Note: the PDK is modified. The flow below ran on ASAP7 with modified .lib files, in which the cells' delays, pin capacitances and power were randomly rescaled. The results are therefore not those of the original ASAP7. The other PDK files (.lef, .gds, wire RC) are unchanged.

--- src/rtl/instr_player_pkg.sv ---
// Shared encodings and defaults for the instruction stream player.
package instr_player_pkg;

  typedef enum logic [1:0] {
    S_IDLE  = 2'd0,
    S_ISSUE = 2'd1,
    S_HOLD  = 2'd2,
    S_DONE  = 2'd3
  } state_e;

  localparam logic [1:0] ST_IDLE  = S_IDLE;
  localparam logic [1:0] ST_ISSUE = S_ISSUE;
  localparam logic [1:0] ST_HOLD  = S_HOLD;
  localparam logic [1:0] ST_DONE  = S_DONE;

  localparam logic [15:0] DEFAULT_POLY = 16'h1021;
  localparam int          DEFAULT_HOLD = 1;

endpackage

--- src/rtl/instr_player_misr.sv ---
// Multiple-input signature register compacting processor output samples.
module instr_player_misr
  import instr_player_pkg::*;
#(
  parameter int               OBS_W = 16,
  parameter logic [OBS_W-1:0] POLY  = OBS_W'(DEFAULT_POLY)
) (
  input  logic             clk,
  input  logic             rst_n,
  input  logic             clr_i,
  input  logic             en_i,
  input  logic [OBS_W-1:0] obs_i,
  output logic [OBS_W-1:0] sig_o
);

  logic [OBS_W-1:0] sig_q, sig_d;

  always_comb begin
    sig_d = sig_q;
    if (clr_i) begin
      sig_d = '0;
    end else if (en_i) begin
      sig_d = {sig_q[OBS_W-2:0], 1'b0} ^ (sig_q[OBS_W-1] ? POLY : '0) ^ obs_i;
    end
  end

  always_ff @(posedge clk or negedge rst_n) begin
    if (!rst_n) sig_q <= '0;
    else        sig_q <= sig_d;
  end

  assign sig_o = sig_q;

endmodule

--- src/rtl/instr_stream_player.sv ---
// Plays a preloaded instruction sequence into a processor IR over valid/ready.
// Optional signature compaction of processor output: INSTR_STREAM_SIG_EN.
module instr_stream_player
  import instr_player_pkg::*;
#(
  parameter int               IR_W  = 6,
  parameter int               DEPTH = 56,
  parameter int               OBS_W = 16,
  parameter int               HOLD  = DEFAULT_HOLD,
  parameter logic [OBS_W-1:0] POLY  = OBS_W'(DEFAULT_POLY),
  localparam int              AW    = (DEPTH > 1) ? $clog2(DEPTH) : 1
) (
  input  logic             clk,
  input  logic             rst_n,
  input  logic             start,
  input  logic             abort,
  input  logic [AW:0]      len,
  input  logic             load_we,
  input  logic [AW-1:0]    load_addr,
  input  logic [IR_W-1:0]  load_data,
  output logic [IR_W-1:0]  ir_out,
  output logic             ir_valid,
  input  logic             ir_ready,
  input  logic [OBS_W-1:0] obs_in,
  input  logic             obs_valid,
  output logic [AW:0]      idx,
  output logic             busy,
  output logic             done,
  output logic [OBS_W-1:0] signature,
  output logic [1:0]       dbg_state
);

  localparam logic [AW:0] DEPTH_L = (AW+1)'(DEPTH);
  localparam logic [7:0]  HOLD_M1 = 8'(HOLD - 1);

  logic [1:0]      state_q, state_d;
  logic [AW:0]     idx_q, idx_d, len_q, len_d;
  logic [7:0]      hold_q, hold_d;
  logic [IR_W-1:0] ir_q, ir_d;
  logic            done_q, done_d;
  logic            step;
  logic [IR_W-1:0] mem_q [DEPTH];

  logic            idle_like, wr_en, go, last;
  logic [AW:0]     eff_len, idx_inc;
  logic [IR_W-1:0] first_instr, next_instr;

  assign idle_like   = (state_q == ST_IDLE) || (state_q == ST_DONE);
  assign wr_en       = idle_like && load_we && ({1'b0, load_addr} < DEPTH_L);
  assign go          = idle_like && start;
  assign eff_len     = (len > DEPTH_L) ? DEPTH_L : len;
  // A same-cycle write to entry 0 must be visible to the instruction issued first.
  assign first_instr = (wr_en && load_addr == '0) ? load_data : mem_q[0];
  assign idx_inc     = idx_q + 1'b1;
  assign last        = (idx_inc == len_q);
  assign next_instr  = mem_q[idx_inc[AW-1:0]];

  always_ff @(posedge clk) begin
    if (wr_en) mem_q[load_addr] <= load_data;
  end

  // ir_valid/ir_ready: an instruction transfers on a rising edge where both are
  // high; while ir_valid waits for ir_ready, ir_out and idx are held steady.
  always_comb begin
    state_d = state_q;
    idx_d   = idx_q;
    len_d   = len_q;
    hold_d  = hold_q;
    ir_d    = ir_q;
    done_d  = done_q;
    step    = 1'b0;
    case (state_q)
      ST_ISSUE: begin
        if (abort) begin
          state_d = ST_IDLE;
        end else if (ir_ready) begin
          if (HOLD_M1 != 8'd0) begin
            state_d = ST_HOLD;
            hold_d  = HOLD_M1;
          end else begin
            step = 1'b1;
          end
        end
      end
      ST_HOLD: begin
        if (abort) begin
          state_d = ST_IDLE;
          hold_d  = '0;
        end else if (hold_q == 8'd1) begin
          hold_d = '0;
          step   = 1'b1;
        end else begin
          hold_d = hold_q - 8'd1;
        end
      end
      default: begin
        if (go) begin
          idx_d  = '0;
          len_d  = eff_len;
          hold_d = '0;
          if (eff_len == '0) begin
            state_d = ST_DONE;
            done_d  = 1'b1;
          end else begin
            state_d = ST_ISSUE;
            done_d  = 1'b0;
            ir_d    = first_instr;
          end
        end
      end
    endcase
    if (step) begin
      idx_d = idx_inc;
      if (last) begin
        state_d = ST_DONE;
        done_d  = 1'b1;
      end else begin
        state_d = ST_ISSUE;
        ir_d    = next_instr;
      end
    end
  end

  always_ff @(posedge clk or negedge rst_n) begin
    if (!rst_n) begin
      state_q <= ST_IDLE;
      idx_q   <= '0;
      len_q   <= '0;
      hold_q  <= '0;
      ir_q    <= '0;
      done_q  <= 1'b0;
    end else begin
      state_q <= state_d;
      idx_q   <= idx_d;
      len_q   <= len_d;
      hold_q  <= hold_d;
      ir_q    <= ir_d;
      done_q  <= done_d;
    end
  end

  assign ir_out    = ir_q;
  assign ir_valid  = (state_q == ST_ISSUE);
  assign idx       = idx_q;
  assign busy      = (state_q == ST_ISSUE) || (state_q == ST_HOLD);
  assign done      = done_q;
  assign dbg_state = state_q;

`ifdef INSTR_STREAM_SIG_EN
  instr_player_misr #(
    .OBS_W (OBS_W),
    .POLY  (POLY)
  ) u_misr (
    .clk   (clk),
    .rst_n (rst_n),
    .clr_i (go),
    .en_i  (busy && obs_valid),
    .obs_i (obs_in),
    .sig_o (signature)
  );
`else
  logic unused_obs;
  assign unused_obs = ^{obs_in, obs_valid, POLY};
  assign signature  = '0;
`endif

endmodule

--- config.mk ---
export PLATFORM = asap7
export DESIGN_NAME = instr_stream_player
export DESIGN_NICKNAME = d
export VERILOG_FILES = /design/src/rtl/instr_player_pkg.sv /design/src/rtl/instr_player_misr.sv /design/src/rtl/instr_stream_player.sv
export SDC_FILE = /design/constraint.sdc
export NUM_CORES = 1
export LEC_CHECK = 0
export ABC_AREA = 1
export BUFFER_PORTS_ARGS = -buffer_cell BUFx2_ASAP7_75t_R
export CAP_MARGIN = 20
export CORE_UTILIZATION = 35
export CORNER = WC
export DETAILED_ROUTE_END_ITERATION = 16
export PLACE_DENSITY_LB_ADDON = 0.2
export SYNTH_ARGS = -nofsm -noshare
export SYNTH_HDL_FRONTEND = slang
export SYNTH_SLANG_ARGS = --single-unit
export WC_NLDM_LIB_FILES = /design/modified/asap7sc7p5t_AO_RVT_SS_nldm_211120.lib /design/modified/asap7sc7p5t_INVBUF_RVT_SS_nldm_220122.lib /design/modified/asap7sc7p5t_OA_RVT_SS_nldm_211120.lib /design/modified/asap7sc7p5t_SIMPLE_RVT_SS_nldm_211120.lib /design/modified/asap7sc7p5t_SEQ_RVT_SS_nldm_220123.lib
--- constraint.sdc ---
# times in ps, capacitances in fF
create_clock -name clk -period 2000 [get_ports clk]
set_input_delay 400 -clock clk [delete_from_list [all_inputs] [get_ports clk]]
set_output_delay 400 -clock clk [all_outputs]
set_load 0.5 [all_outputs]
--- asap7_excerpts/config.mk ---
# From asap7/config.mk (excerpt)
# A value set with ?= is a default, which the design's own settings replace.
export DONT_USE_CELLS          = *x1p*_ASAP7* *xp*_ASAP7*
export DONT_USE_CELLS          += SDF* ICG*
export IO_PLACER_H             ?= M4
export IO_PLACER_V             ?= M5
export PLACE_DENSITY ?= 0.60
export MIN_ROUTING_LAYER       ?= M2
export MIN_CLK_ROUTING_LAYER   ?= M4
export MAX_ROUTING_LAYER       ?= M7
--- asap7_excerpts/tech.lef ---
# From asap7/lef/asap7_tech_1x_201209.lef (excerpt)
LAYER M2
  TYPE ROUTING ;
  DIRECTION HORIZONTAL ;
  WIDTH 0.018 ;
  PITCH 0.045 0.036 ;
END M2
LAYER M3
  TYPE ROUTING ;
  DIRECTION VERTICAL ;
  PITCH 0.036 ;
  WIDTH 0.018 ;
END M3
LAYER M4
  TYPE ROUTING ;
  DIRECTION HORIZONTAL ;
  PITCH 0.048 ;
  WIDTH 0.024 ;
END M4
LAYER M5
  TYPE ROUTING ;
  DIRECTION VERTICAL ;
  PITCH 0.048 ;
  WIDTH 0.024 ;
END M5
LAYER M6
  TYPE ROUTING ;
  DIRECTION HORIZONTAL ;
  PITCH 0.064 ;
  WIDTH 0.032 ;
END M6
LAYER M7
  TYPE ROUTING ;
  DIRECTION VERTICAL ;
  PITCH 0.064 ;
  WIDTH 0.032 ;
  TYPE ROUTING ;
  DIRECTION VERTICAL ;
END M7
# From asap7/lef/asap7sc7p5t_28_R_1x_220121a.lef (excerpt)
SITE asap7sc7p5t
  CLASS CORE ;
  SIZE 0.054 BY 0.270 ;
END asap7sc7p5t
--- asap7_excerpts/setRC.tcl ---
# From asap7/setRC.tcl (excerpt)
# kohm/um and fF/um, for estimates until the routed wires are extracted.
set_layer_rc -layer M2 -resistance 4.62311E-02 -capacitance 1.84542E-01
set_layer_rc -layer M3 -resistance 3.63251E-02 -capacitance 1.53955E-01
set_layer_rc -layer M4 -resistance 2.03083E-02 -capacitance 1.89434E-01
set_layer_rc -layer M5 -resistance 1.93005E-02 -capacitance 1.71593E-01
set_layer_rc -layer M6 -resistance 1.18619E-02 -capacitance 1.76146E-01
set_layer_rc -layer M7 -resistance 1.25311E-02 -capacitance 1.47030E-01
set_wire_rc -signal -resistance 3.23151E-02 -capacitance 1.73323E-01
set_wire_rc -clock -resistance 5.13971E-02 -capacitance 1.44549E-01
--- asap7_excerpts/modified/cells.lib ---
/* modified .lib: these are not the original PDK's values */
/* Excerpt of the modified library that the flow read. It holds, for a selection of cell families,
   the type with the most instances after synthesis of the first run. Some cells of the worst setup
   path after synthesis of the first run are included. Some of that path's arcs have their delay
   table, with only the index points near the path's slews and loads. Of an arc's conditions, only
   those that set its delay on the path are kept. Further tables are examples, with their first few
   index points only. All files have the units and conditions of the first. Everything else is left
   out. */
/* /design/modified/asap7sc7p5t_AO_RVT_SS_nldm_211120.lib (modified) */
library (asap7sc7p5t_AO_RVT_SS_nldm_211120) {
  delay_model : table_lookup;
  capacitive_load_unit (1,ff);
  leakage_power_unit : "1pW";
  time_unit : "1ps";
  voltage_unit : "1V";
  nom_voltage : 0.63;
  lu_table_template (delay_template_7x7_x1) {
    variable_1 : input_net_transition;
    variable_2 : total_output_net_capacitance;
  }
  cell (AO21x1_ASAP7_75t_R) {
    area : 0.08748;
    leakage_power () {
      value : 1994.46;
    }
    pin (Y) {
      direction : output;
      function : "(A1 * A2) + (B)";
      max_capacitance : 46.08;
      timing () {
        related_pin : "A1";
        timing_sense : positive_unate;
        timing_type : combinational;
        cell_rise (delay_template_7x7_x1) {
          index_1 ("5, 10, 20");
          index_2 ("0.72, 1.44");
          values ( \
            "35.5691, 43.1379", \
            "37.3893, 44.9626", \
            "40.9097, 48.4336" \
          );
        }
      }
    }
    pin (A1) {
      direction : input;
      capacitance : 0.519651;
    }
    pin (A2) {
      direction : input;
      capacitance : 0.533535;
    }
    pin (B) {
      direction : input;
      capacitance : 0.534432;
    }
  }
}
/* /design/modified/asap7sc7p5t_INVBUF_RVT_SS_nldm_220122.lib (modified) */
library (asap7sc7p5t_INVBUF_RVT_SS_nldm_211120) {
  lu_table_template (delay_template_7x7_x1) {
    variable_1 : input_net_transition;
    variable_2 : total_output_net_capacitance;
  }
  cell (BUFx2_ASAP7_75t_R) {
    area : 0.0729;
    leakage_power () {
      value : 3998.11;
    }
    pin (Y) {
      direction : output;
      function : "A";
      max_capacitance : 92.16;
      timing () {
        related_pin : "A";
        timing_sense : positive_unate;
        timing_type : combinational;
        cell_rise (delay_template_7x7_x1) {
          index_1 ("20, 40");
          index_2 ("2.88, 5.76, 11.52");
          values ( \
            "49.5903, 63.2243, 89.5773", \
            "59.2142, 72.8609, 99.0956" \
          );
        }
        cell_fall (delay_template_7x7_x1) {
          index_1 ("5, 10, 20, 40, 80");
          index_2 ("2.88, 5.76, 11.52");
          values ( \
            "45.5956, 56.734, 77.125", \
            "47.9039, 59.0581, 79.4699", \
            "53.0259, 64.1652, 84.613", \
            "62.9502, 74.0452, 94.2809", \
            "79.0319, 90.5539, 111.113" \
          );
        }
      }
    }
    pin (A) {
      direction : input;
      capacitance : 0.369745;
    }
  }
  cell (INVx1_ASAP7_75t_R) {
    area : 0.04374;
    leakage_power () {
      value : 1011.24;
    }
    pin (Y) {
      direction : output;
      function : "!A";
      max_capacitance : 46.08;
      timing () {
        related_pin : "A";
        timing_sense : negative_unate;
        timing_type : combinational;
        cell_rise (delay_template_7x7_x1) {
          index_1 ("5, 10, 20");
          index_2 ("0.72, 1.44");
          values ( \
            "12.6188, 18.5716", \
            "14.866, 20.8599", \
            "19.3167, 25.4366" \
          );
        }
      }
    }
    pin (A) {
      direction : input;
      capacitance : 0.613492;
    }
  }
}
/* /design/modified/asap7sc7p5t_OA_RVT_SS_nldm_211120.lib (modified) */
library (asap7sc7p5t_OA_RVT_SS_nldm_211120) {
  lu_table_template (delay_template_7x7_x1) {
    variable_1 : input_net_transition;
    variable_2 : total_output_net_capacitance;
  }
  power_lut_template (power_template_7x7_x1) {
    variable_1 : input_transition_time;
    variable_2 : total_output_net_capacitance;
  }
  cell (OA21x2_ASAP7_75t_R) {
    area : 0.10206;
    leakage_power () {
      value : 3718.56;
    }
    pin (Y) {
      direction : output;
      function : "(A1 * B) + (A2 * B)";
      max_capacitance : 92.16;
      timing () {
        related_pin : "B";
        timing_sense : positive_unate;
        timing_type : combinational;
        when : "(A1 * !A2)";
        cell_rise (delay_template_7x7_x1) {
          index_1 ("40, 80, 160");
          index_2 ("1.44, 2.88");
          values ( \
            "43.8044, 50.1159", \
            "52.8013, 59.2969", \
            "65.9019, 72.6943" \
          );
        }
      }
      internal_power () {
        related_pin : "B";
        when : "(!A1 * A2)";
        rise_power (power_template_7x7_x1) {
          index_1 ("5, 10");
          index_2 ("1.44, 2.88, 5.76");
          values ( \
            "0.14316, 0.149449, 0.155308", \
            "0.141157, 0.147224, 0.153185" \
          );
        }
      }
    }
    pin (A1) {
      direction : input;
      capacitance : 0.523265;
    }
    pin (A2) {
      direction : input;
      capacitance : 0.553782;
    }
    pin (B) {
      direction : input;
      capacitance : 0.54224;
    }
  }
}
/* /design/modified/asap7sc7p5t_SIMPLE_RVT_SS_nldm_211120.lib (modified) */
library (asap7sc7p5t_SIMPLE_RVT_SS_nldm_211120) {
  lu_table_template (delay_template_7x7_x1) {
    variable_1 : input_net_transition;
    variable_2 : total_output_net_capacitance;
  }
  power_lut_template (power_template_7x7_x1) {
    variable_1 : input_transition_time;
    variable_2 : total_output_net_capacitance;
  }
  cell (AND2x2_ASAP7_75t_R) {
    area : 0.08748;
    pin (Y) {
      direction : output;
      function : "(A * B)";
      max_capacitance : 92.16;
      timing () {
        related_pin : "A";
        timing_sense : positive_unate;
        timing_type : combinational;
        cell_fall (delay_template_7x7_x1) {
          index_1 ("20, 40, 80");
          index_2 ("1.44, 2.88");
          values ( \
            "42.5823, 48.3792", \
            "51.6199, 57.3951", \
            "66.417, 72.4787" \
          );
        }
      }
    }
    pin (A) {
      direction : input;
      capacitance : 0.420646;
    }
    pin (B) {
      direction : input;
      capacitance : 0.460965;
    }
  }
  cell (AND3x1_ASAP7_75t_R) {
    area : 0.08748;
    leakage_power () {
      value : 1779.2;
    }
    pin (Y) {
      direction : output;
      function : "(A * B * C)";
      max_capacitance : 46.08;
      timing () {
        related_pin : "A";
        timing_sense : positive_unate;
        timing_type : combinational;
        cell_rise (delay_template_7x7_x1) {
          index_1 ("20, 40");
          index_2 ("0.72, 1.44, 2.88");
          values ( \
            "44.3895, 51.5506, 64.038", \
            "51.539, 58.6776, 71.1552" \
          );
        }
      }
    }
    pin (A) {
      direction : input;
      capacitance : 0.515748;
    }
    pin (B) {
      direction : input;
      capacitance : 0.480465;
    }
    pin (C) {
      direction : input;
      capacitance : 0.479722;
    }
  }
  cell (NAND2x1_ASAP7_75t_R) {
    area : 0.08748;
    leakage_power () {
      value : 1703.23;
    }
    pin (Y) {
      direction : output;
      function : "(!A) + (!B)";
      max_capacitance : 46.08;
      timing () {
        related_pin : "B";
        timing_sense : negative_unate;
        timing_type : combinational;
        cell_rise (delay_template_7x7_x1) {
          index_1 ("5, 10, 20, 40, 80");
          index_2 ("0.72, 1.44");
          values ( \
            "18.4379, 25.733", \
            "20.802, 28.1808", \
            "26.1465, 33.2564", \
            "34.4272, 43.7877", \
            "45.8519, 58.5752" \
          );
        }
        cell_fall (delay_template_7x7_x1) {
          index_1 ("40, 80, 160");
          index_2 ("1.44, 2.88");
          values ( \
            "33.764, 45.5818", \
            "43.9087, 60.2501", \
            "56.6674, 79.1104" \
          );
        }
      }
      internal_power () {
        related_pin : "B";
        rise_power (power_template_7x7_x1) {
          index_1 ("5, 10");
          index_2 ("0.72, 1.44");
          values ( \
            "0.153286, 0.15808", \
            "0.14699, 0.152994" \
          );
        }
      }
    }
    pin (A) {
      direction : input;
      capacitance : 0.693674;
    }
    pin (B) {
      direction : input;
      capacitance : 0.693333;
    }
  }
  cell (NOR2x1_ASAP7_75t_R) {
    area : 0.08748;
    leakage_power () {
      value : 2664.48;
    }
    pin (Y) {
      direction : output;
      function : "(!A * !B)";
      max_capacitance : 46.08;
      timing () {
        related_pin : "A";
        timing_sense : negative_unate;
        timing_type : combinational;
        cell_rise (delay_template_7x7_x1) {
          index_1 ("5, 10");
          index_2 ("0.72, 1.44");
          values ( \
            "13.2475, 17.6651", \
            "14.798, 19.2483" \
          );
        }
      }
    }
    pin (A) {
      direction : input;
      capacitance : 0.921401;
    }
    pin (B) {
      direction : input;
      capacitance : 0.936541;
    }
  }
  cell (OR2x2_ASAP7_75t_R) {
    area : 0.08748;
    leakage_power () {
      value : 3505.99;
    }
    pin (Y) {
      direction : output;
      function : "(A) + (B)";
      max_capacitance : 92.16;
      timing () {
        related_pin : "A";
        timing_sense : positive_unate;
        timing_type : combinational;
        cell_rise (delay_template_7x7_x1) {
          index_1 ("5, 10");
          index_2 ("1.44, 2.88");
          values ( \
            "34.7212, 41.7838", \
            "37.2276, 44.2835" \
          );
        }
      }
    }
    pin (A) {
      direction : input;
      capacitance : 0.41154;
    }
    pin (B) {
      direction : input;
      capacitance : 0.423534;
    }
  }
  cell (TIEHIx1_ASAP7_75t_R) {
    area : 0.04374;
    leakage_power () {
      value : 1.57993;
    }
    pin (H) {
      direction : output;
      function : "1";
    }
  }
  cell (XOR2x2_ASAP7_75t_R) {
    area : 0.16038;
    leakage_power () {
      value : 3489.02;
    }
    pin (Y) {
      direction : output;
      function : "(A * !B) + (!A * B)";
      max_capacitance : 92.16;
      timing () {
        related_pin : "A";
        timing_sense : positive_unate;
        timing_type : combinational;
        when : "!B";
        cell_rise (delay_template_7x7_x1) {
          index_1 ("5, 10");
          index_2 ("1.44, 2.88, 5.76");
          values ( \
            "37.2561, 44.1423, 56.0072", \
            "38.8989, 45.7703, 57.6268" \
          );
        }
      }
    }
    pin (A) {
      direction : input;
      capacitance : 0.618496;
    }
    pin (B) {
      direction : input;
      capacitance : 0.657844;
    }
  }
}
/* /design/modified/asap7sc7p5t_SEQ_RVT_SS_nldm_220123.lib (modified) */
library (asap7sc7p5t_SEQ_RVT_SS_nldm_220123) {
  lu_table_template (delay_template_7x7) {
    variable_1 : input_net_transition;
    variable_2 : total_output_net_capacitance;
  }
  power_lut_template (passive_power_template_7x1) {
    variable_1 : input_transition_time;
  }
  cell (DFFHQNx1_ASAP7_75t_R) {
    area : 0.2916;
    leakage_power () {
      value : 4250.12;
    }
    pin (QN) {
      direction : output;
      function : "IQN";
      max_capacitance : 46.08;
      timing () {
        related_pin : "CLK";
        timing_sense : non_unate;
        timing_type : rising_edge;
        cell_rise (delay_template_7x7) {
          index_1 ("5, 10, 20");
          index_2 ("0.72, 1.44, 2.88");
          values ( \
            "90.2505, 100.26, 116.651", \
            "92.6177, 102.621, 119.019", \
            "97.4387, 107.435, 123.828" \
          );
        }
      }
    }
    pin (CLK) {
      direction : input;
      capacitance : 0.477903;
      internal_power () {
        when : "(!D * !QN)";
        fall_power (passive_power_template_7x1) {
          index_1 ("5, 10");
          values ( \
            "0.460328, 0.458183" \
          );
        }
      }
    }
    pin (D) {
      direction : input;
      capacitance : 0.561457;
    }
    ff (IQN,IQNN) {
      clocked_on : "CLK";
      next_state : "!D";
    }
  }
}
The following results are with the modified .lib, not the original.
-- Word-level counts from Yosys, hierarchy flattened
Memories as Yosys holds them, arrays and structs flattened.
Index checks and enable logic that the tools add are counted.
- RAM bits: 336
- memories kept: 1
- register bits: 31
- logic and storage cells: 69
- order comparisons: 2
- reduce and logical (&&, ||, !) cells: 17
- multiplexer cells: 32
- equal/unequal tests: 7
- bitwise gates (word level): 2
- add/sub/neg operators: 2
- memory list (memory ; words ; width ; rd ports ; clocked after memory_dff ; wr ports ; RTL line ; text):
    mem_q ; 56 ; 6 ; 2 ; 0 ; 1 ; instr_stream_player.sv:42 ; logic [IR_W-1:0] mem_q [DEPTH];
- operator list (kind ; number):
    6-bit 2-to-1 mux ; 6
    7-bit 2-to-1 mux ; 4
    8-bit 2-to-1 mux ; 3
    8-bit case mux with 2 select lines ; 1
    2-bit 2-to-1 mux ; 6
    1-bit 2-to-1 mux ; 11
    8-bit by 1-bit == test with 1-bit output, second input constant ; 1
    2-bit AND reduction ; 4
    8-bit by 1-bit subtractor with 8-bit output, second input constant ; 1
    7-bit by 1-bit adder with 7-bit output, second input constant ; 1
    7-bit == test ; 1
    7-bit by 6-bit greater-than comparator with 1-bit output, second input constant ; 1
    7-bit zero test ; 1
    6-bit zero test ; 1
    6-bit less-than comparator, second input constant ; 1
    2-bit == test, second input constant ; 2
    1-bit logical AND ; 4
    2-bit nonzero test ; 2
    3-bit by 1-bit != test with 1-bit output, second input constant ; 1
    3-bit nonzero test ; 1
    2-bit by 1-bit == test with 1-bit output, second input constant ; 1
    2-bit zero test ; 1
    1-bit logical OR ; 2
    2-bit by 1-bit != test with 1-bit output, second input constant ; 1
    3 further kinds ; 4

-- Depth between registers and ports, before layout
Gate-level depths: netlist of the first run.
- depth in word-level cells: 11
- mapped depth: 13
- depth with buffers taken out: 12

-- Worst setup path before layout of the first run
OpenSTA, ideal clock, no wires.
- path type: input -> register
- from: in load_addr[5]
- to: mem mem_q[13][1]
- path slack: 1093.2 ps
- data required time: 1961.9 ps
- stages: 10
- library setup time: 38.1 ps
- arrival time: 868.8 ps
- buffers on the path: 3
- path through: BUFx2 -> AND2x2 -> NAND2x1 -> AND3x1 -> AND3x1 -> BUFx2 -> NAND2x1 -> BUFx2 -> NAND2x1 -> OA21x2
- word-level cells in the longest chain between the ends: 4
- ends and longest elaborated chain (what ; RTL line ; text):
    start, declared ; instr_stream_player.sv:19 ; input logic [AW-1:0] load_addr,
    6-bit less-than comparator ; instr_stream_player.sv:49 ; assign wr_en = idle_like && load_we && ({1'b0, load_addr} < DEPTH_L);
    1-bit logical AND ; instr_stream_player.sv:49 ;
    1-bit 2-to-1 mux ; instr_stream_player.sv:59 ; if (wr_en) mem_q[load_addr] <= load_data;
    1-bit 2-to-1 mux (implied by the code) ; instr_stream_player.sv:59 ;
    end, declared ; instr_stream_player.sv:42 ;
Several ways; a longest one is shown, not always the timed one.

-- Final worst setup path of the first run
- from: reg idx_q[1], in the netlist idx[1]
- to: out idx[1]
- RTL lines (what ; RTL line ; text):
    start, declared ; instr_stream_player.sv:37 ; logic [AW:0] idx_q, idx_d, len_q, len_d;
    start signal, assigned ; instr_stream_player.sv:134 ; idx_q <= idx_d;
    end, declared ; instr_stream_player.sv:26 ; output logic [AW:0] idx,
No word-level cell between the ends.

-- Use of the excerpt's cells after synthesis of the first run
- cells by type (cell type ; number ; total area (um2)):
    NAND2x1 ; 368 ; 32.193
    DFFHQNx1 ; 336 ; 97.978
    OA21x2 ; 326 ; 33.272
    NOR2x1 ; 222 ; 19.421
    BUFx2 ; 164 ; 11.956
    INVx1 ; 77 ; 3.368
    AO21x1 ; 64 ; 5.599
    AND3x1 ; 37 ; 3.237
    AND2x2 ; 15 ; 1.312
    XOR2x2 ; 9 ; 1.443
    OR2x2 ; 6 ; 0.525
    TIEHIx1 ; 1 ; 0.044
    types not in the excerpt (25) ; 378 ; 55.812
    total ; 2003 ; 266.158

-- Worst setup path after synthesis of the first run, arc by arc
OpenSTA, ideal clock, no wires.
- path type: input -> register
- arrival at the input port: 400.0 ps
- arcs (cell type ; pins ; edge in and out ; slew at the input (ps) ; fanout ; load (fF) ; cell delay (ps)):
    BUFx2 ; A to Y ; fall to fall ; 0.0 ; 5 ; 3.18 ; 44.4
    AND2x2 ; A to Y ; fall to fall ; 32.8 ; 2 ; 1.10 ; 47.0
    NAND2x1 ; B to Y ; fall to rise ; 17.2 ; 1 ; 0.51 ; 22.6
    AND3x1 ; A to Y ; rise to rise ; 26.3 ; 2 ; 1.03 ; 49.7
    AND3x1 ; A to Y ; rise to rise ; 30.0 ; 1 ; 0.37 ; 44.5
    BUFx2 ; A to Y ; rise to rise ; 20.1 ; 8 ; 5.55 ; 62.2
    NAND2x1 ; B to Y ; rise to fall ; 63.2 ; 3 ; 1.76 ; 42.8
    BUFx2 ; A to Y ; fall to fall ; 49.0 ; 10 ; 6.09 ; 78.9
    NAND2x1 ; B to Y ; fall to rise ; 53.1 ; 1 ; 0.54 ; 35.6
    OA21x2 ; B to Y ; rise to rise ; 44.3 ; 1 ; 0.56 ; 40.9
- arrival time: 868.8 ps
- data required time: 1961.9 ps
- path slack: 1093.2 ps

The following results are with the modified .lib, not the original.
==> results list, run 1 <==
- Std-Cell Core Area: 751 um2
- From bottom edge to top edge, the die measures 29.6 um.
* Family with the most delay on the worst path: buffers and inverters
- Number of buffers inserted for hold repair after clock tree synthesis: 0
- Slowest stage delay, CP: 135 ps
- Final WS setup: 858 ps
- Dividing the detail-routed wire length by the instance count gives 2.79 um.
* Share of final-layout standard cells stronger than drive strength 1: 26.0%
* Critical hold path startpoint: hold_q[7]$_DFFE_PN0P_
- The worst hold path belongs to the class reg2reg.
- Data on the critical path arrives at its endpoint at 742 ps.
- STA classifies the critical path startpoint as a flip-flop.
- Row cnt: 101
- Entering global routing, the biggest net connects 57 pins.
* DRT iter0 DRCs: 206
- I/O Buffers: 42
* Number of cells traversed by the worst register-to-register path: 12
* Flops & latches, synth: 366
- Nets: 2,010
- Synth Instances: 2,003
* Number of distinct library cells after synthesis: 37
- Setup Fix Bufs, Post-CTS: 0
* Initial standard-cell utilization of the core: 35.4%
- Clock skew: 18.6 ps
- Counting stages on the worst path, the most repeated cell is BUFx6f.
* Synthesized area per cell: 0.133 um2
- CTS clk-pin slew, worst paths: 30 ps
- In this run the cell area measured after placement is 269 um2.
- The repair_antennas step left the layout with diodes totalling 0.
- Number of buffers on the longest clock path: 3
* Final worst path period share: 57.1%
- Min Tclk post-route: 1142 ps
* Non-filler instance count after layout: 2,242
- Together, buffers and inverters on the worst path number 4.
- In this run the tightest slew margin relative to its limit is 13.1%.
* Post-Route Hold Slack: 119 ps
* Clock tree root driver cell: BUFx8
- The die covers 875 um2.
* Setup repair after global routing missed its margin: no
* Number of sinks on the clock net: 366
- Critical path class: reg2out
- Detailed placement finished with a half-perimeter wire length of 4050 um.
- Post-placement worst setup slack: 1001 ps
- Final-layout fill cell count: 3,426
- H-Tree Level Count: 1
- Number of optimization iterations in the first detailed-route pass: 4
* Worst Hold Path Cells: 1
- Detailed routing inserted a total of 17.2k vias.
* Final design instance area without fill: 282 um2
- In this run the power density over the cells is 2710 nW/um2.
- Based on the critical path, the design can be clocked at up to 876 MHz.
- Number of warnings reported in the yosys synthesis log: 1
* CTS tree: done
* Max-cap viol count: 0
* Result of the run: completed
* Reg-to-Reg End: ir_out[5]$_DFF_PN0_
- Width of the chip: 29.6 um
- Cell breakdown of the critical path: BUFx6f > INVx4 > BUFx6f > BUFx2
- The number of gates resized after CTS was 0.
- STA classifies the critical path endpoint as an output port.
* Critical-path top delay cell: DFFASRHQNx1
- For this run, the register share of the synthesized area comes to 41.1%.
- # setup viols final: 0
- For this run, the leading register cell type out of synthesis is DFFHQNx1.
- The count of pins over their slew limit is 0.
- CP Max Fanout: 27
* I/O pin count: 76
- Latest clock arrival within the worst-skew pair: 196 ps
- The via count of the first global-routing pass came to 15.2k.
* First-pass GRT wire length: 9180 um
* Total number of cells along the worst setup path: 4
- Aggregate routed wire length: 6260 um
* End point of the worst hold path: hold_q[7]$_DFFE_PN0P_
* Worst path required time: 1600 ps
- Transition time at the pin with the least slew margin: 278 ps
* Maximum vdd ir drop: 0.937 mV
- Number of design rule violations left after detail routing: 0
- Post-synthesis to final-layout area growth: 5.98%
- Asr flop ratio synth: 8.20%
* Setup TNS: 0 ps
* Vias per cell: 7.69
* Number of nets still failing antenna checks after routing: 0
- Counting tap cells, the placed design contains a total of 2,190 instances.
- Total overflow reported by the global router: 0
- Summed over all cells, the static leakage comes to 5420 nW.
- Fin. Hold Viols: 0
* GR Util All Layers: 8.49%
- Routability-driven placement congestion ratio: 0.561
- Counting the buffers created by CTS gives 29.
- The setup check on the worst reg-to-reg path leaves a slack of 1067 ps.
- The startpoint identified for the worst register-to-register timing path is idx[1]$_DFFE_PN0P_.
- Post-Synthesis Cell Area: 266 um2
## how the worst max path moves through the flow
| stage | startpoint | slack, ps | end |
|---|---|---|---|
| 2_1_floorplan | load_addr[5] | 1093 | mem_q[13][1]$_DFFE_PP_ |
| 3_3_place_gp | load_addr[3] | 1000 | mem_q[35][2]$_DFFE_PP_ |
| 3_5_place_dp | load_addr[3] | 1001 | mem_q[35][3]$_DFFE_PP_ |
| 4_1_cts | idx[1]$_DFFE_PN0P_ | 853 | idx[1] |
| 5_1_grt | idx[1]$_DFFE_PN0P_ | 824 | idx[1] |
| 6_report | idx[1]$_DFFE_PN0P_ | 858 | idx[1] |
## worst reg2reg max path: stages, from the launching register on
cell and delay [ps]:
DFFASRHQNx1 126, BUFx6f 87, NOR2x2 54, BUFx6f 82, NAND2x2 69, NOR2x1 25, XOR2x2 107, INVx3 75
NOR2x1 27, OAI21x1 28, OAI21x1 99, NOR3x1 80, NOR2x1 23
## power breakdown
part           internal, mW  leakage, nW  switching [mW]  total, mW
combinational         0.132         3250           0.141      0.276
sequential            0.257         1590          0.0317      0.290
clock                 0.133          574          0.0647      0.199
## per-stage QoR
| step | utilization (%) | total power, mW |
|---|---|---|
| finish | 37.6 | 0.765 |
| floorplan | - | 0.534 |
| detailed placement | 35.9 | 0.573 |
| global placement | 35.9 | 0.571 |
| global route | 37.6 | 0.790 |
| CTS | 37.6 | 0.768 |
## cell usage after synthesis (all sizes together) (4+ instances only)
cell / n / area (um2)
INV: 87 / 4.01
NAND2: 369 / 32.3
AO22: 20 / 2.62
NOR2: 224 / 19.7
DFFHQN: 336 / 98.0
OAI21: 131 / 15.3
XOR2: 9 / 1.44
AND2: 15 / 1.31
OA22: 18 / 2.62
AOI22: 11 / 1.60
AOI21: 29 / 3.38
OAI22: 67 / 9.77
AND4: 4 / 0.408
DFFASRHQN: 30 / 11.4
AND3: 37 / 3.24
AO21: 64 / 5.60
NOR3: 21 / 3.50
OR2: 6 / 0.525
BUF: 181 / 13.7
AOI211: 6 / 1.05
OA21: 326 / 33.3
## final cells by class
cell class / instances / area [um2] / area share (%)
Sequential cell: 366 / 109 / 38.8
Multi-Input combinational cell: 1367 / 139 / 49.3
Tie cell: 46 / 2.01 / 0.713
Timing Repair Buffer: 71 / 7.38 / 2.62
Tap cell: 253 / 7.38 / 2.62
Inverter: 87 / 4.16 / 1.47
Clock buffer: 46 / 12.3 / 4.37
Clock inverter: 6 / 0.481 / 0.171
## kinds of logic after synthesis
kind of cell	Yosys count	share of synthesized area, %
AO/OA/AOI/OAI	673	28.3
XOR/XNOR	12	0.723
buffers and inverters	268	6.67
flip-flops	366	41.1
other	2	0.0329
AND/OR/NAND/NOR	682	23.2
## flip-flops by register name, summed over array words and instances, names as in the netlist
name	flops
dbg_state	2
done	1
hold_q	8
idx	7
ir_out	6
len_q	6
mem_q	336
## routing by layer
| layer | global-route usage [%] | wire [um] | up-vias |
|---|---|---|---|
| M7 | 0 | 0 | - |
| M6 | 0 | 0 | 0 |
| M5 | 1.07 | 89 | 0 |
| M4 | 1.78 | 487 | 74 |
| M3 | 16.9 | 2960 | 760 |
| M2 | 21.6 | 2730 | 9893 |
| M1 | - | - | 6511 |
## placed cells by master (no fill, tap or decap), types with 30 or more instances in the layout
master,netlist,layout
DFFASRHQNx1,30,30
INVx1,77,74
BUFx2,164,36
OAI21x1,131,131
AO21x1,64,64
OA21x2,326,326
OAI22x1,67,67
DFFHQNx1,336,336
NAND2x1,368,368
AND3x1,37,37
TIEHIx1,1,30
NOR2x1,222,222
No activity file was read; power rests on OpenSTA's default activity.
==> run 2: changes to the inputs <==
--- a/config.mk
+++ b/config.mk
@@ -5,7 +5,7 @@
 export SDC_FILE = /design/constraint.sdc
 export NUM_CORES = 1
 export LEC_CHECK = 0
-export ABC_AREA = 1
+export ABC_AREA = 0
 export BUFFER_PORTS_ARGS = -buffer_cell BUFx2_ASAP7_75t_R
 export CAP_MARGIN = 20
 export CORE_UTILIZATION = 35
==> constraint.sdc (replaced) <==
# times in ps, capacitances in fF
create_clock -name clk -period 1180 [get_ports clk]
set_input_delay 236 -clock clk [delete_from_list [all_inputs] [get_ports clk]]
set_output_delay 236 -clock clk [all_outputs]
set_load 0.5 [all_outputs]
The following results are with the modified .lib, not the original.
==> run 2 against run 1 <==
  * Sequential power grew 49%
  * Synthesized cell count down 4.3%
  * Setup slack worse by 700 ps
  * Largest cell class unchanged
  * Largest power group unchanged
==> results list, run 2 <==
- The run finished with clean final reports.
- Counting distinct cell types in the post-synthesis netlist gives 44.
- Largest register by flop count: mem_q
- Of the total power, the clock network draws 30.7%.
* Critical-path top delay cell: DFFASRHQNx1
- Register area share after synthesis: 43.3%
* Final HPWL DP: 3930 um
* Number of sinks on the clock net: 366
- The most numerous cell type found on the critical path is BUFx6f.
- I/O Buffers: 42
- The count of nets left with antenna violations once routing finished came out at 0.
- Post-Synthesis Cell Area: 252 um2
- STA puts the critical path data required time at 944 ps.
* Maximum vdd ir drop: 1.68 mV
- The area growth from synthesis to layout is 6.05%.
* Total overflow reported by the global router: 0
- For this configuration, the core starts out at a cell density of 35.3%.
* Max-Slew Margin vs Limit: 22.1%
- The number of hold buffers added after CTS was 0.
- Prevailing post-synth register cell: DFFHQNx1
- Synthesized area per cell: 0.132 um2
- At the pin with the least slew margin, the transition time is 249 ps.
* # setup viols final: 0
* Nets: 1,915
- Final worst path period share: 86.8%
* Synth top area cells: DFFHQNx1, AO21x1, NOR2x1
- STA classifies the critical path endpoint as an output port.
* Number of optimization iterations in the first detailed-route pass: 4
* Arrival time at the worst endpoint: 788 ps
* Critical path class: reg2out
- The analysis attributes to net switching a power of 288 uW.
- Width of the chip: 28.9 um
- Of all cell types, the one taking the most synthesized area is DFFHQNx1.
- Area share of the largest cell type after synthesis: 38.8%
- The path class of the tightest hold or removal check is in2async.
- Setup repair after global routing missed its margin: no
* Setup TNS: 0 ps
- Launching element type of the critical path: flip-flop
* I/O pin count: 76
- Commonest cells post-synth: AO21x1, DFFHQNx1, NOR2x1, BUFx2, AND2x2
* Clock tree root driver cell: BUFx8
- Clock-pin slew was measured on the worst setup and hold paths at 31 ps.
* Row cnt: 99
- Logic gate share of total power: 29.9%
- Once the clock tree was built, the setup fixing pass inserted 0 buffers.
* Number of antenna cells inserted: 0
- Asr flop ratio synth: 8.20%
- After detailed placement, the total cell area comes to 255 um2.
- Entering global routing, the biggest net connects 72 pins.
- The via count of the first global-routing pass came to 14.7k.
* First-pass GRT wire length: 9040 um
- Routed length per placed instance: 2.91 um
* Most frequent cells in the layout: AO21x1, DFFHQNx1, NOR2x1
* Count leader, synth: AO21x1
* Commonest non-fill, non-tap cell in the layout: AO21x1
- Vias: 17.1k
* Flops & latches, synth: 366
- In this run the power density over the cells is 4110 nW/um2.
- In this run switching power makes up 26.2% of total power.
- Synth Instances: 1,916
* Post-Route Hold Slack: 71.9 ps
- In this run the number of H-tree levels came out at 1.
* Min Tclk post-route: 1024 ps
- The register with the most flip-flops in the layout has 336 of them.
- CP Max Fanout: 33
- Routability-driven placement congestion ratio: 0.589
- Final WS setup: 156 ps
- Chip Height: 28.9 um
- Cell leakage power: 4770 nW
- Prior to clock tree synthesis, the placed netlist has a worst setup slack of 271 ps.
* Vias per cell: 7.97
- TritonCTS created 28 clock buffers.
- Die area: 833 um2
- The internal portion of the total power is 806 uW.
- Global routing used 8.73% of the available tracks across all layers.
- DRT iter0 DRCs: 406
* Final design instance area without fill: 268 um2
- Fin. Hold Viols: 0
- Cell breakdown of the critical path: BUFx6f > INVx4 > BUFx6f > BUFx6f > BUFx2
* Number of design rule violations left after detail routing: 0
- Gates resized during post-CTS repair numbered 0.
* Number of buffers on the longest clock path: 3
- Worst R2R Start: idx[1]$_DFFE_PN0P_
- Latest clock arrival within the worst-skew pair: 198 ps
* Number of warnings reported in the yosys synthesis log: 1
- After floorplanning, the core was sized to cover 716 um2.
- The tool flagged a number of max-cap violations equal to 0.
- In this design, the stage delay of the slowest critical-path cell is 189 ps.
- TritonCTS built the clock tree.
- On the final layout, the worst clock skew is 19.1 ps.
- The most critical setup path has its startpoint at idx[1]$_DFFE_PN0P_.
* Final Slew Violations: 0
* Aggregate routed wire length: 6230 um
* Maximum frequency from static timing analysis: 977 MHz
- Share of final-layout standard cells stronger than drive strength 1: 24.0%
- Sequential fraction of design power: 39.4%
-- run 2: cell types whose count changed in the layout (fill, tap and decap cells not counted), moves of 20 or more --
cell     previous run  this run
AO21x1             64       404
NAND2x1           368        79
OA21x2            326        88
OAI21x1           131        10
NOR2x1            222       326
AND2x2             15        95
OAI22x1            67         8
OA211x2             1        54
OR3x1               3        35
OA222x2             0        27
AO32x1              0        23
AOI21x1            29         6
INVx1              74        54
-- run 2: critical path, delay by kind of cell, from the launching register on --
family                 cells  cell delay [ps]
flip-flops                 1              189
buffers and inverters      5              387
-- run 2: through the flow --
step / utilization (%) / std cells / power [mW]
finish: 37.4 / 2143 / 1.10
global route: 37.4 / 2143 / 1.13
CTS: 37.4 / 2143 / 1.10
detailed placement: 35.6 / 2091 / 0.771
global placement: 35.6 / 2091 / 0.769
floorplan: - / 1960 / 0.721
-- run 2: cell families after synthesis --
family	share of synthesized area, %
AOI/OAI and AO/OA	27.5
xor gates and xnor gates	0.832
adders and majority gates	0.0520
buffers and inverters	6.53
DFF	43.3
other	0.0347
and+or+nand+nor	21.7
-- run 2: power by group through the flow --
stage	clock network, mW	registers [mW]	logic (mW)
2_1_floorplan	0	0.438	0.283
3_3_place_gp	0	0.444	0.326
3_5_place_dp	0	0.444	0.327
4_1_cts	0.341	0.433	0.329
5_1_grt	0.350	0.437	0.344
6_report	0.338	0.433	0.328
-- run 2: per-layer routing --
layer | track usage [%] | routed length (um)
M7 | 0 | 0
M5 | 1.18 | 107
M6 | 0 | 1
M2 | 22.5 | 2690
M3 | 17.1 | 2890
M4 | 1.78 | 538
-- run 2: layout make-up --
type / instances / area (um2)
clock buffers: 48 / 12.6
clock inverters: 4 / 0.321
fillers: 3337 / 448
inverters: 58 / 2.64
multi-input cells: 1304 / 126
flip-flops and latches: 366 / 109
well taps: 248 / 7.23
tie cells: 46 / 2.01
repair buffers: 69 / 7.09
-- run 2: path summary, 6_finish.rpt --
| check | endpoint | slack [ps] | cells after the start |
|---|---|---|---|
| hold / removal | len_q[5]$_DFFE_PN0P_ | 72 | 2 |
| setup / recovery | idx[1] | 156 | 5 |
| setup reg to reg | ir_out[5]$_DFF_PN0_ | 262 | 10 |
| max in group asynchronous | idx[1]$_DFFE_PN0P_ | 1050 | 2 |
| hold reg to reg | idx[6]$_DFFE_PN0P_ | 117 | 1 |
| min in group clk | mem_q[0][3]$_DFFE_PP_ | 88 | 2 |
==> run 3: changes to the inputs <==
--- a/config.mk
+++ b/config.mk
@@ -5,13 +5,15 @@
 export SDC_FILE = /design/constraint.sdc
 export NUM_CORES = 1
 export LEC_CHECK = 0
-export ABC_AREA = 0
+export ABC_AREA = 1
 export BUFFER_PORTS_ARGS = -buffer_cell BUFx2_ASAP7_75t_R
 export CAP_MARGIN = 20
 export CORE_UTILIZATION = 35
 export CORNER = WC
+export CTS_BUF_LIST = BUFx16f_ASAP7_75t_R
 export DETAILED_ROUTE_END_ITERATION = 16
 export PLACE_DENSITY_LB_ADDON = 0.2
+export SKIP_CTS_REPAIR_TIMING = 1
 export SYNTH_ARGS = -nofsm -noshare
 export SYNTH_HDL_FRONTEND = slang
 export SYNTH_SLANG_ARGS = --single-unit
The following results are with the modified .lib, not the original.
==> run 3 against run 2 <==
  * First-iteration DRC count decreased by 56%
  * Global-route usage shrank 0.26 points
  * Sequential share of layout area decreased by 2.0 points
  * Clock power shrank 7.7%
  * Routed wire length unchanged
  * Power increased by 16%
  * Cell count increased by 4.6%
  * Critical path type unchanged
==> results list, run 3 (synthesis results as in run 1) <==
- Internal power comes to 867 uW.
- DRT iter0 DRCs: 179
- Cell with the most instances on the worst path: BUFx6f
* Fin. Hold Viols: 0
* Setup TNS: 0 ps
* Number of design rule violations left after detail routing: 0
- After clock tree synthesis, the clock-pin slew on the worst setup and hold paths is 29 ps.
- For the finished layout, the period the worst path requires is 964 ps.
- In this run the worst path has a maximum fanout of 32.
- Cell breakdown of the critical path: BUFx6f > INVx4 > BUFx6f > BUFx6f > BUFx2
* Number of buffers on the longest clock path: 3
* Hold Path Class: in2async
- The count of nets left with antenna violations once routing finished came out at 0.
- Transition time at the pin with the least slew margin: 296 ps
- In the routed layout, each cell is associated on average with a via count of 7.65.
* Power per unit of standard cell area: 4530 nW/um2
- Worst path required time: 944 ps
- # setup viols final: 0
* Clock skew: 13.8 ps
* Power consumption: 1.27 mW
* Aggregate routed wire length: 6230 um
* Number of antenna cells inserted: 0
- Vias: 17.2k
- Of the cells placed in the final design, the portion with a size suffix greater than 1 is 25.7%.
* Number of optimization iterations in the first detailed-route pass: 4
- At the later pin of the worst-skew pair, clock insertion delay measures 151 ps.
- Reg-to-reg setup timing slack: 299 ps
* First-pass GRT wire length: 9140 um
* Chip Height: 29.6 um
- The count of pins over their slew limit was 0.
* Flip-flop count of the largest register, all copies and words added: 336
- Total clock buffers created by CTS: 28
- Derived from the worst setup path, the maximum achievable clock frequency is 1040 MHz.
- Die area: 875 um2
- Total overflow reported by the global router: 0
* M3 wire len: 2950 um
- Number of cells traversed by the worst register-to-register path: 12
* Logic gate share of total power: 36.9%
- Of the total power, registers draw 38.6%.
* Std-Cell Core Area: 751 um2
* H-Tree Level Count: 1
- I/O Buffers: 42
- The register with the most flip-flops in the final layout is mem_q.
- Share of the core filled with cells: 37.5%
* Post-Route Hold Slack: 118 ps
- Commonest non-fill, non-tap cell in the layout: NAND2x1
- Nets: 2,012
* I/O pin count: 76
* Maximum number of pins on one net before global-route repair: 57
* Max-cap viol count: 0
* Setup repair after global routing missed its margin: no
- After detailed routing, the M4 layer carries 462 um of wire.
- Initial standard-cell utilization of the core: 35.4%
* Critical path class: reg2out
* Reg-to-Reg End: ir_out[1]$_DFF_PN0_
- In the global route stage, overall resource usage came out at 8.47%.
- In this run the clock root is driven by a BUFx16f.
- Leaving out fill and tap cells, the most frequent cells in the layout are NAND2x1, DFFHQNx1, OA21x2.
- Switching Share: 31.5%
* Slowest stage delay, CP: 177 ps
- Final HPWL DP: 4040 um
- Max-Slew Margin vs Limit: 7.39%
* Cell leakage power: 5400 nW
* Routability-driven placement congestion ratio: 0.569
- Result of the run: completed
- In this run the critical register-to-register path is launched from idx[2]$_DFFE_PN0P_.
- Routed length on M2: 2720 um
- At the worst endpoint, the arrival time is 728 ps.
- Width of the chip: 29.6 um
- Critical-path top delay cell: DFFASRHQNx1
- CTS tree: done
* Final worst path period share: 81.7%
- Number of global-route vias before repair: 15.1k
- The initialized floorplan defines 101 standard-cell rows.
- Sort of element at the end of the critical path: output port
* Clock Power Share: 24.5%
* Net Sw Power: 402 uW
- Compared with the post-synthesis result, the final layout area differs by 5.74%.
- Launching element type of the critical path: flip-flop
- Dividing the detail-routed wire length by the instance count gives 2.78 um.
- Maximum vdd ir drop: 1.59 mV
- Clock tree synthesis found a total of 366 sinks.
-- run 3: cell count changes in the layout (fill, tap and decap cells not counted), sizes merged, moves of 27 or more --
cell,previous run,this run
AND2,95,15
AO21,404,64
INV,62,102
NAND2,79,369
NOR2,326,224
OA21,88,326
OA211,54,1
OA222,27,0
OAI21,10,131
OAI22,8,67
OR3,35,3
-- run 3: routing by layer --
layer  track usage (%)  up-vias  share of wire [%]
M5                1.12        0                1.5
M1                   -     6513                  -
M2                21.5     9868                 44
M4                1.67       75                7.4
M6                   0        0                  0
M3                16.9      699                 47
M7                   0        -                  0
-- run 3: metrics by stage --
stage	worst slack (ps)	instances	instance area, um2
2_1_floorplan	437	2047	268
3_3_place_gp	317	2193	270
3_5_place_dp	314	2193	270
4_1_cts	207	2242	281
5_1_grt	189	2242	281
6_report	216	2242	281
-- run 3: cell type report --
class / instances / area, um2
Timing Repair Buffer: 74 / 7.81
Multi-Input combinational cell: 1367 / 139
Clock buffer: 34 / 10.9
Sequential cell: 366 / 109
Inverter: 87 / 4.16
Tap cell: 253 / 7.38
Tie cell: 46 / 2.01
Clock inverter: 15 / 0.846
Fill cell: 3427 / 470
-- run 3: critical path, delay by kind of cell, from the launching register on --
kind / cells / cell delay (ps)
flops: 1 / 177
buf+inv: 5 / 380
-- run 3: worst max path at each step --
stage                       start                     end  slack [ps]  depth (start not counted)
2_1_floorplan        load_addr[5]  mem_q[13][1]$_DFFE_PP_         437                         10
3_3_place_gp   idx[2]$_DFFE_PN0P_     ir_out[2]$_DFF_PN0_         317                         12
3_5_place_dp   idx[2]$_DFFE_PN0P_     ir_out[0]$_DFF_PN0_         314                         12
4_1_cts        idx[0]$_DFFE_PN0P_                  idx[0]         207                          5
5_1_grt        idx[0]$_DFFE_PN0P_                  idx[0]         189                          5
6_report       idx[0]$_DFFE_PN0P_                  idx[0]         216                          5
-- run 3: power by group through the flow --
stage               Clock, mW  Sequential (mW)  Combinational (mW)
global route            0.325            0.496               0.495
global placement            0            0.502               0.468
detailed placement          0            0.503               0.470
floorplan                   0            0.496               0.406
CTS                     0.316            0.492               0.472
finish                  0.312            0.492               0.470
